==> src/rtl/prog_mem_pkg.sv <==
// Shared constants and types for the program memory arbiter.
// Latency: none (declarations only). Backpressure: not applicable.
// Window defaults, FSM state codes and requester identifiers.
package prog_mem_pkg;

    localparam logic [31:0] DEF_BASE_ADDR = 32'h31B0;
    localparam int unsigned DEF_WINDOW    = 1024;

    localparam logic [1:0] ST_IDLE   = 2'd0;
    localparam logic [1:0] ST_ACCESS = 2'd1;
    localparam logic [1:0] ST_ERR    = 2'd2;

    typedef enum logic {
        REQ_FETCH = 1'b0,
        REQ_LOAD  = 1'b1
    } req_id_t;

endpackage

==> src/rtl/prog_addr_window.sv <==
// Logical-to-physical translation with an unsigned range check against the window.
// Latency: combinational. Backpressure: none.
// The sum wraps silently; only the in-range flag decides whether it is used.
module prog_addr_window
    import prog_mem_pkg::*;
#(
    parameter logic [31:0] BASE_ADDR = DEF_BASE_ADDR,
    parameter int unsigned WINDOW    = DEF_WINDOW
) (
    input  logic [31:0] i_addr,
    output logic        o_in_range,
    output logic [31:0] o_phys
);

    assign o_in_range = (i_addr < WINDOW);
    assign o_phys     = i_addr + BASE_ADDR;

endmodule

==> src/rtl/prog_mem_arbiter.sv <==
// Shares the program memory between fetch and loader: round-robin grant, window check, cs_n sequencing.
// Latency: grant at edge N, response at edge N+MEM_LAT (N+1 for an out-of-window address).
// Backpressure: requesters hold req until gnt; one access in flight, requests ignored while busy.
module prog_mem_arbiter
    import prog_mem_pkg::*;
#(
    parameter logic [31:0] BASE_ADDR = DEF_BASE_ADDR,
    parameter int unsigned WINDOW    = DEF_WINDOW,
    parameter int unsigned MEM_LAT   = 1
) (
    input  logic        i_clk,
    input  logic        i_rst_n,
    input  logic        i_f_req,
    input  logic [31:0] i_f_addr,
    output logic        o_f_gnt,
    output logic        o_f_rvalid,
    output logic [31:0] o_f_rdata,
    output logic        o_f_err,
    input  logic        i_l_req,
    input  logic        i_l_we,
    input  logic [31:0] i_l_addr,
    input  logic [31:0] i_l_wdata,
    output logic        o_l_gnt,
    output logic        o_l_done,
    output logic [31:0] o_l_rdata,
    output logic        o_l_err,
    output logic        o_mem_cs_n,
    output logic        o_mem_we,
    output logic [31:0] o_mem_addr,
    output logic [31:0] o_mem_wdata,
    input  logic [31:0] i_mem_rdata,
    output logic        o_busy
);

    logic [1:0]  r_state;
    req_id_t     r_prio;
    req_id_t     r_owner;
    logic [2:0]  r_cnt;
    logic        r_f_gnt, r_f_rvalid, r_f_err;
    logic        r_l_gnt, r_l_done, r_l_err;
    logic [31:0] r_f_rdata, r_l_rdata;
    logic        r_mem_cs_n, r_mem_we, r_busy;
    logic [31:0] r_mem_addr, r_mem_wdata;

    logic        w_f_win, w_l_win, w_sel_we, w_in_range;
    logic [31:0] w_sel_addr, w_phys, w_rdata;

    // Fetch wins when alone or when it holds priority; loader takes whatever is left.
    assign w_f_win    = i_f_req & (~i_l_req | (r_prio == REQ_FETCH));
    assign w_l_win    = i_l_req & ~w_f_win;
    assign w_sel_addr = w_l_win ? i_l_addr : i_f_addr;
    assign w_sel_we   = w_l_win & i_l_we;
    assign w_rdata    = r_mem_we ? 32'd0 : i_mem_rdata;

    prog_addr_window #(
        .BASE_ADDR (BASE_ADDR),
        .WINDOW    (WINDOW)
    ) u_window (
        .i_addr     (w_sel_addr),
        .o_in_range (w_in_range),
        .o_phys     (w_phys)
    );

    always_ff @(posedge i_clk or negedge i_rst_n) begin
        if (!i_rst_n) begin
            r_state     <= ST_IDLE;
            r_prio      <= REQ_FETCH;
            r_owner     <= REQ_FETCH;
            r_cnt       <= 3'd0;
            r_f_gnt     <= 1'b0;
            r_f_rvalid  <= 1'b0;
            r_f_rdata   <= 32'd0;
            r_f_err     <= 1'b0;
            r_l_gnt     <= 1'b0;
            r_l_done    <= 1'b0;
            r_l_rdata   <= 32'd0;
            r_l_err     <= 1'b0;
            r_mem_cs_n  <= 1'b1;
            r_mem_we    <= 1'b0;
            r_mem_addr  <= 32'd0;
            r_mem_wdata <= 32'd0;
            r_busy      <= 1'b0;
        end else begin
            r_f_gnt    <= 1'b0;
            r_l_gnt    <= 1'b0;
            r_f_rvalid <= 1'b0;
            r_l_done   <= 1'b0;
            case (r_state)
                ST_IDLE: begin
                    if (w_f_win | w_l_win) begin
                        r_f_gnt <= w_f_win;
                        r_l_gnt <= w_l_win;
                        r_owner <= w_l_win ? REQ_LOAD : REQ_FETCH;
                        r_prio  <= w_l_win ? REQ_FETCH : REQ_LOAD;
                        r_busy  <= 1'b1;
                        if (w_in_range) begin
                            r_mem_cs_n  <= 1'b0;
                            r_mem_we    <= w_sel_we;
                            r_mem_addr  <= w_phys;
                            r_mem_wdata <= w_l_win ? i_l_wdata : 32'd0;
                            r_cnt       <= 3'(MEM_LAT - 1);
                            r_state     <= ST_ACCESS;
                        end else begin
                            r_state <= ST_ERR;
                        end
                    end
                end
                ST_ACCESS: begin
                    if (r_cnt != 3'd0) begin
                        r_cnt <= r_cnt - 3'd1;
                    end else begin
                        if (r_owner == REQ_LOAD) begin
                            r_l_done  <= 1'b1;
                            r_l_rdata <= w_rdata;
                            r_l_err   <= 1'b0;
                        end else begin
                            r_f_rvalid <= 1'b1;
                            r_f_rdata  <= w_rdata;
                            r_f_err    <= 1'b0;
                        end
                        r_mem_cs_n  <= 1'b1;
                        r_mem_we    <= 1'b0;
                        r_mem_addr  <= 32'd0;
                        r_mem_wdata <= 32'd0;
                        r_busy      <= 1'b0;
                        r_state     <= ST_IDLE;
                    end
                end
                ST_ERR: begin
                    if (r_owner == REQ_LOAD) begin
                        r_l_done  <= 1'b1;
                        r_l_rdata <= 32'd0;
                        r_l_err   <= 1'b1;
                    end else begin
                        r_f_rvalid <= 1'b1;
                        r_f_rdata  <= 32'd0;
                        r_f_err    <= 1'b1;
                    end
                    r_busy  <= 1'b0;
                    r_state <= ST_IDLE;
                end
                default: begin
                    r_busy  <= 1'b0;
                    r_state <= ST_IDLE;
                end
            endcase
        end
    end

    assign o_f_gnt     = r_f_gnt;
    assign o_f_rvalid  = r_f_rvalid;
    assign o_f_rdata   = r_f_rdata;
    assign o_f_err     = r_f_err;
    assign o_l_gnt     = r_l_gnt;
    assign o_l_done    = r_l_done;
    assign o_l_rdata   = r_l_rdata;
    assign o_l_err     = r_l_err;
    assign o_mem_cs_n  = r_mem_cs_n;
    assign o_mem_we    = r_mem_we;
    assign o_mem_addr  = r_mem_addr;
    assign o_mem_wdata = r_mem_wdata;
    assign o_busy      = r_busy;

endmodule

==> config.mk <==
export PLATFORM = asap7
export DESIGN_NAME = prog_mem_arbiter
export DESIGN_NICKNAME = d
export VERILOG_FILES = /design/src/rtl/prog_mem_pkg.sv /design/src/rtl/prog_addr_window.sv /design/src/rtl/prog_mem_arbiter.sv
export SDC_FILE = /design/constraint.sdc
export NUM_CORES = 1
export LEC_CHECK = 0
export BUFFER_PORTS_ARGS = -buffer_cell BUFx2_ASAP7_75t_R
export CAP_MARGIN = 0
export CORE_UTILIZATION = 34
export CORNER = BC
export CTS_CLUSTER_SIZE = 24
export DETAILED_ROUTE_END_ITERATION = 16
export GPL_ROUTABILITY_DRIVEN = 0
export SKIP_LAST_GASP = 1
export SYNTH_ARGS = -nofsm -noshare
export SYNTH_HDL_FRONTEND = slang
export SYNTH_SLANG_ARGS = --single-unit
==> constraint.sdc <==
# times in ps, capacitances in fF
create_clock -name i_clk -period 257 [get_ports i_clk]
set_input_delay 12.85 -clock i_clk [delete_from_list [all_inputs] [get_ports i_clk]]
set_output_delay 12.85 -clock i_clk [all_outputs]
set_load 10 [all_outputs]
==> results of run 1 <==
-- metrics by stage --
step                      worst slack (ps)  cell area (um^2)  setup TNS (ps)  power, W  hold slack [ps]
after detailed placement              16.1               127               0   0.00204             35.8
final                                 2.74               150               0   0.00293             3.30
after global placement                19.5               127               0   0.00203             35.5
after CTS                             4.22               149               0   0.00294           0.0512
after floorplan                       29.5               104               0   0.00177            -12.9
after global routing                 -2.16               150           -12.0   0.00302             1.80
-- cells by family (layout without fill, tap and decap cells) --
| logic type | Yosys count | in the layout |
|---|---|---|
| DFF | 144 | 144 |
| other | 1 | 144 |
| AOI/OAI and AO/OA | 154 | 154 |
| xor gates and xnor gates | 4 | 4 |
| buffers and inverters | 182 | 710 |
| and+or+nand+nor | 204 | 204 |
-- power by group --
| group | switching (W) | leakage, nW | total (W) | internal [W] |
|---|---|---|---|---|
| clock | 0.000360 | 4.52 | 0.000822 | 0.000462 |
| sequential | 0.000103 | 15.1 | 0.000880 | 0.000777 |
| combinational | 0.000792 | 55.8 | 0.00123 | 0.000437 |
| total | 0.00126 | 75.5 | 0.00293 | 0.00168 |
-- what timing repair did --
item	4_1_cts	5_1_grt
hold buffers	234	3
setup buffers	0	3
hold endpoints to repair	161	3
endpoints found under the setup margin	0	22
gates resized for setup	0	1
-- synthesized netlist by cell type, drive strengths merged, types with 4 or more instances --
library cell / count / share of area [%]
OR4: 12 / 1.3
AO32: 5 / 0.60
BUF: 36 / 2.8
NAND2: 6 / 0.54
DFFASRHQN: 144 / 56
AND4: 34 / 3.5
OA21: 12 / 1.3
INV: 146 / 6.5
AO21: 120 / 11
NOR2: 69 / 6.2
AND2: 58 / 5.2
AND3: 17 / 1.5
AO22: 4 / 0.54
OR3: 4 / 0.36
-- final timing paths --
check                      cells after the start     startpoint               to  slack (ps)
max                                            8         r_prio  o_mem_wdata[13]           3
min                                            5        i_rst_n       o_mem_cs_n           3
max reg2reg                                    8         r_prio  o_mem_wdata[13]           3
min reg2reg                                    1  o_mem_addr[5]    o_mem_addr[5]          39
max in group asynchronous                      5        i_rst_n         o_l_done         174
min in group i_clk                             5    i_l_addr[4]    o_mem_addr[5]           5
-- state kept, by name (all words and copies together) (netlist names) --
signal       flops
o_mem_we         1
o_l_rdata       32
o_l_gnt          1
o_f_rdata       32
o_mem_addr      32
o_l_done         1
o_mem_cs_n       1
r_prio           1
o_l_err          1
r_cnt            3
o_f_gnt          1
o_f_err          1
o_f_rvalid       1
o_mem_wdata     32
r_owner          1
o_busy           1
r_state          2
-- layout make-up --
cell class                 instances  share of cell area (%)
clock buffer                      21                    2.72
timing repair buffer             532                    26.4
sequential                       144                    36.5
inverter                         146                    4.28
multi-input combinational        362                    22.9
tap                              124                    2.42
clock inverter                    11                   0.633
tie                              144                    4.21
-- routing by layer --
metal | global-route usage [%] | routed length [um]
M7 | 0 | 0
M6 | 0 | 0
M5 | 2.92 | 109
M4 | 4.39 | 317
M3 | 17.2 | 1230
M2 | 19.3 | 971
-- worst min-delay path, cell delays in order --
cell	delay [ps]
BUFx2	10
BUFx2	11
BUFx2	11
BUFx3	18
BUFx2	20
==> results.md, run 1 <==
* Outcome: finished, final reports clean
* Maxcap violations at 0
* Most frequent cells in the layout: BUFx2 (505), INVx1 (145), DFFASRHQNx1 (144), TIEHIx1 (144), AO21x1 (113)
* Wirelength per Cell at 1.77 um
* H-tree Lvls at 4
* Die H at 19.0 um
* Final hold vios at 0
* Pin count of the biggest net entering global routing at 50
* Critical Path Sink Type: flop
* Worst skew pair latency at 63 ps
* DRC viols at 0
* Seq/Total Area, Yosys at 55.7%
* Pre-antenna DRT Iters at 4
* CTS tree: built
* Critical path class: reg2reg
* Die width at 19.0 um
* Share of cells above drive strength 1 at 48.2%
* Non-Filler Instances at 1484
* Multi-input logic area at 34.2 um^2
* Sink Count at 144
* Simple-gate share of the synthesized area at 19.0%
* Relative slew slack at 43.4%
* Crit path time final at 254 ps
* Critical path startpoint category: flop
* Adder-cell share of the synthesized area at 0%
* Fmax at 3.93 GHz
* Global-route wire length before repair at 4160 um
* Cell breakdown of the critical path: AND2x4, OR5x1, AOI22x1, AO31x2, BUFx6f, AND4x1, BUFx2, AO21x1
* CTS Buf Count at 17
* Synth-to-Final Area Change at 52.8%
* GR Overflow Total at 0
* FP Rows at 62
* PortBufs at 269
* Die ar. at 360 um^2
* Finish-stage setup viols at 0
* Synth Register Bits at 144
* Sequential Area at 54.6 um^2
* Routed wire length at 2620 um
* All-Layer GR Usage at 8.88%
* Syn Inst Count at 689
* Synthesis Warnings at 1
* DP Cell Count at 1212
* ANT cells at 0
* Maximum vdd drop at 5160 uV
* Post-route ant nets at 0
* Post-Syn Area per Cell at 0.142 um^2
* Critical path's slowest cell: DFFASRHQNx1
* Post-synthesis xor/xnor area fraction at 0.655%
* Tcrit/Tclk final at 98.9%
* Async SR Flop Fraction at 100%
* Netlist cell types at 30
* Final Max Slew Viols at 0
* Syn Std Cell Area at 97.9 um^2
* Compound-Gate Fraction of Synth Area at 15.2%
* P_leak at 75.5 nW
* Dpl hpwl at 1820 um
* CP required at 303 ps
* Final Core Density at 52.9%
* Top_reg_cell synth: DFFASRHQNx1
* Worst Tran Pin Value at 181 ps
* Hold crit path type: in2async
* Crit-path max cell delay at 60 ps
* Vias at 8773
* RSZ-0062 raised after global routing: yes
* Root cell of the clock tree: BUFx4
* Iter 0 DRT Violations at 105
* Vias in the first global route at 8434
* CP bufs+invs at 2
* Core footprint at 283 um^2
* Starting density of the core at 34.6%
* Clock Tree Buf Depth at 2
* Top Ports at 270
* Clock Skews at 4.67 ps
* Largest family of logic cells by synthesized area: simple AND/OR/NAND/NOR gates
* Fill cells at 1478
* Fin nets at 1480
* DR vias/cell at 5.91
* Cell class contributing the biggest share of worst-path delay: simple AND/OR/NAND/NOR gates
* Worst-path maximum fanout at 18
* Cell Pwr Density at 19600 nW/um^2
* Most common cell after layout, fill and taps aside: BUFx2
* WP data arrival at 301 ps
* Clock Pin Slew Worst Setup and Hold Paths at 14 ps
(Power assumes the default switching activity.)
==> inputs of run 2 (changes only) <==
--- a/config.mk
+++ b/config.mk
@@ -12,6 +12,7 @@
 export CTS_CLUSTER_SIZE = 24
 export DETAILED_ROUTE_END_ITERATION = 16
 export GPL_ROUTABILITY_DRIVEN = 0
+export PLACE_DENSITY_LB_ADDON = 0.15
 export SKIP_LAST_GASP = 1
 export SYNTH_ARGS = -nofsm -noshare
 export SYNTH_HDL_FRONTEND = slang
==> run 2 against run 1 <==
Against the previous run:
- die area did not move
- sequential power is essentially flat
- global-route usage decreased by 0.26 points
- combinational power barely moved
- design area barely moved
- largest power group unchanged
==> results.md, run 2 (synthesis results as in run 1) <==
* Outcome: finished, final reports clean
* Worst skew pair latency at 62 ps (about the same)
* FF-to-FF setup slack at 7 ps (+4 ps)
* Die H at 19.0 um (unchanged)
* Routed wire length at 2550 um (-2.9%)
* Starting density of the core at 34.6% (unchanged)
* Iter 0 DRT Violations at 163 (+55%)
* Vias at 8529 (-2.8%)
* Maximum vdd drop at 4780 uV (-7.5%)
* P_leak at 75.7 nW (+0.27%)
* Crit path capture: o_mem_wdata[29]
* Clock Tree Buf Depth at 2 (unchanged)
* H-tree Lvls at 4 (unchanged)
* FP Rows at 62 (unchanged)
* All-Layer GR Usage at 8.62% (-0.26 points)
* Wirelength per Cell at 1.73 um (-2.2%)
* Clock Skews at 4.54 ps (-0.134 ps)
* Fin nets at 1470 (-0.68%)
* Die ar. at 360 um^2 (unchanged)
* Root cell of the clock tree: BUFx4
* Share of cells above drive strength 1 at 47.7% (-0.46 points)
* Clock Pin Slew Worst Setup and Hold Paths at 13 ps (about the same)
* Sequential Area at 54.6 um^2 (unchanged)
* R2R cell count at 8 (unchanged)
* Count of cells resized by post-cts repair at 0 (unchanged)
* ANT cells at 0 (unchanged)
* Global-route wire length before repair at 4030 um (-2.9%)
* Tcrit/Tclk final at 97.2% (-1.7 points)
* DRC viols at 0 (unchanged)
* GR Overflow Total at 0 (unchanged)
* CTS tree: built
* Final instance area at 150 um^2 (about the same)
* Critical Path Sink Type: flop
* WP data arrival at 297 ps (-4 ps)
* Cell Pwr Density at 19500 nW/um^2 (-0.33%)
* Worst Tran Pin Value at 147 ps (-34.5 ps)
* CTS Buf Count at 17 (unchanged)
* Reg-to-reg critical path endpoint: o_mem_wdata[29]
* Final hold vios at 0 (unchanged)
* DR vias/cell at 5.79 (-2.1%)
* Post-route ant nets at 0 (unchanged)
* DP Area at 127 um^2 (+0.28%)
* Setup crit start: r_prio
* Hold Path Depth at 5
* Fill cells at 1583 (+7.1%)
* Sink Count at 144 (unchanged)
* Crit path time final at 250 ps (-4.37 ps)
* PortBufs at 269 (unchanged)
* CP required at 304 ps (about the same)
* Fmax at 4.00 GHz (+1.8%)
* Worst r2r src: r_prio
* Most common cell after layout, fill and taps aside: BUFx2
* Dpl hpwl at 1790 um (-1.5%)
* Pin count of the biggest net entering global routing at 45 (-10%)
* Most frequent cells in the layout: BUFx2 (498), INVx1 (145), DFFASRHQNx1 (144), TIEHIx1 (144), AO21x1 (113)
* Hold crit path type: in2reg
* Setup_tns at 0 ps (unchanged)
* Worst-path maximum fanout at 15 (-3)
* Critical path startpoint category: flop
* Top Ports at 270 (unchanged)
* Vias in the first global route at 8311 (-1.5%)
* Die width at 19.0 um (unchanged)
* Finish-stage setup viols at 0 (unchanged)
* Relative slew slack at 54.2% (+11 points)
* Final Max Slew Viols at 0 (unchanged)
* Critical path class: reg2reg
* Synth-to-Final Area Change at 52.9% (about the same)
* Pre-antenna DRT Iters at 4 (unchanged)
* Multi-input logic area at 34.2 um^2 (-0.17%)
* RSZ-0062 raised after global routing: no
* Core footprint at 283 um^2 (unchanged)
* Maxcap violations at 0 (unchanged)
run 2: how the worst min path moves through the flow:
stage | slack (ps) | startpoint | end
final | 2 | i_mem_rdata[26] | o_f_rdata[26]
after global placement | 35 | i_rst_n | o_l_rdata[28]
after detailed placement | 36 | i_rst_n | o_mem_wdata[3]
after floorplan | -13 | i_rst_n | o_mem_cs_n
after CTS | 0.007 | i_mem_rdata[20] | o_f_rdata[20]
after global routing | 0.2 | i_mem_rdata[24] | o_f_rdata[24]
run 2: timing repair:
action,4_1_cts,5_1_grt
endpoints found under the setup margin,0,22
endpoints found under the hold margin,156,0
setup buffers,0,1
hold buffers,229,0
run 2: worst max-delay path: stages (launching register included):
cell,delay [ps]
DFFASRHQNx1,52
AND2x4,24
OR5x1,38
AOI22x1,19
AO31x2,23
BUFx3,24
AND4x1,24
BUFx2,14
AO21x2,11
run 2: cell type report:
class / count / share of cell area, %
Tie cell: 144 / 4.21
Inverter: 146 / 4.28
Tap cell: 124 / 2.42
Timing Repair Buffer: 522 / 26.0
Sequential cell: 144 / 36.5
Clock inverter: 12 / 1.23
Clock buffer: 20 / 2.53
Multi-Input combinational cell: 362 / 22.8
run 2: report_power, final:
part           total [W]  switching [W]  leakage [nW]  internal, W
registers       0.000877      0.0000999          15.1     0.000777
logic            0.00122       0.000789          56.0     0.000434
clock network   0.000825       0.000383          4.51     0.000442
total            0.00292        0.00127          75.7      0.00165
run 2: through the flow:
step                      setup slack [ps]  hold slack [ps]  instances  power (W)  util, %
after global placement                22.8             34.6       1212    0.00204     45.0
after CTS                             4.54          0.00665       1473    0.00294     52.9
final                                 7.11             2.24       1474    0.00292     52.9
after detailed placement              19.8             35.6       1212    0.00204     45.0
after global routing                 0.913            0.165       1474    0.00302     52.9
after floorplan                       29.5            -12.9        832    0.00177        -
run 2: layer usage:
layer | vias to the layer above | GRT usage (%) | part of all wire [%] | routed length, um
M7 | - | 0 | 0 | 0
M6 | 0 | 0 | 0 | 0
M5 | 0 | 2.60 | 4.0 | 103
M4 | 127 | 4.22 | 12 | 295
M3 | 544 | 16.3 | 46 | 1170
M2 | 4514 | 19.4 | 39 | 984
M1 | 3344 | - | - | -
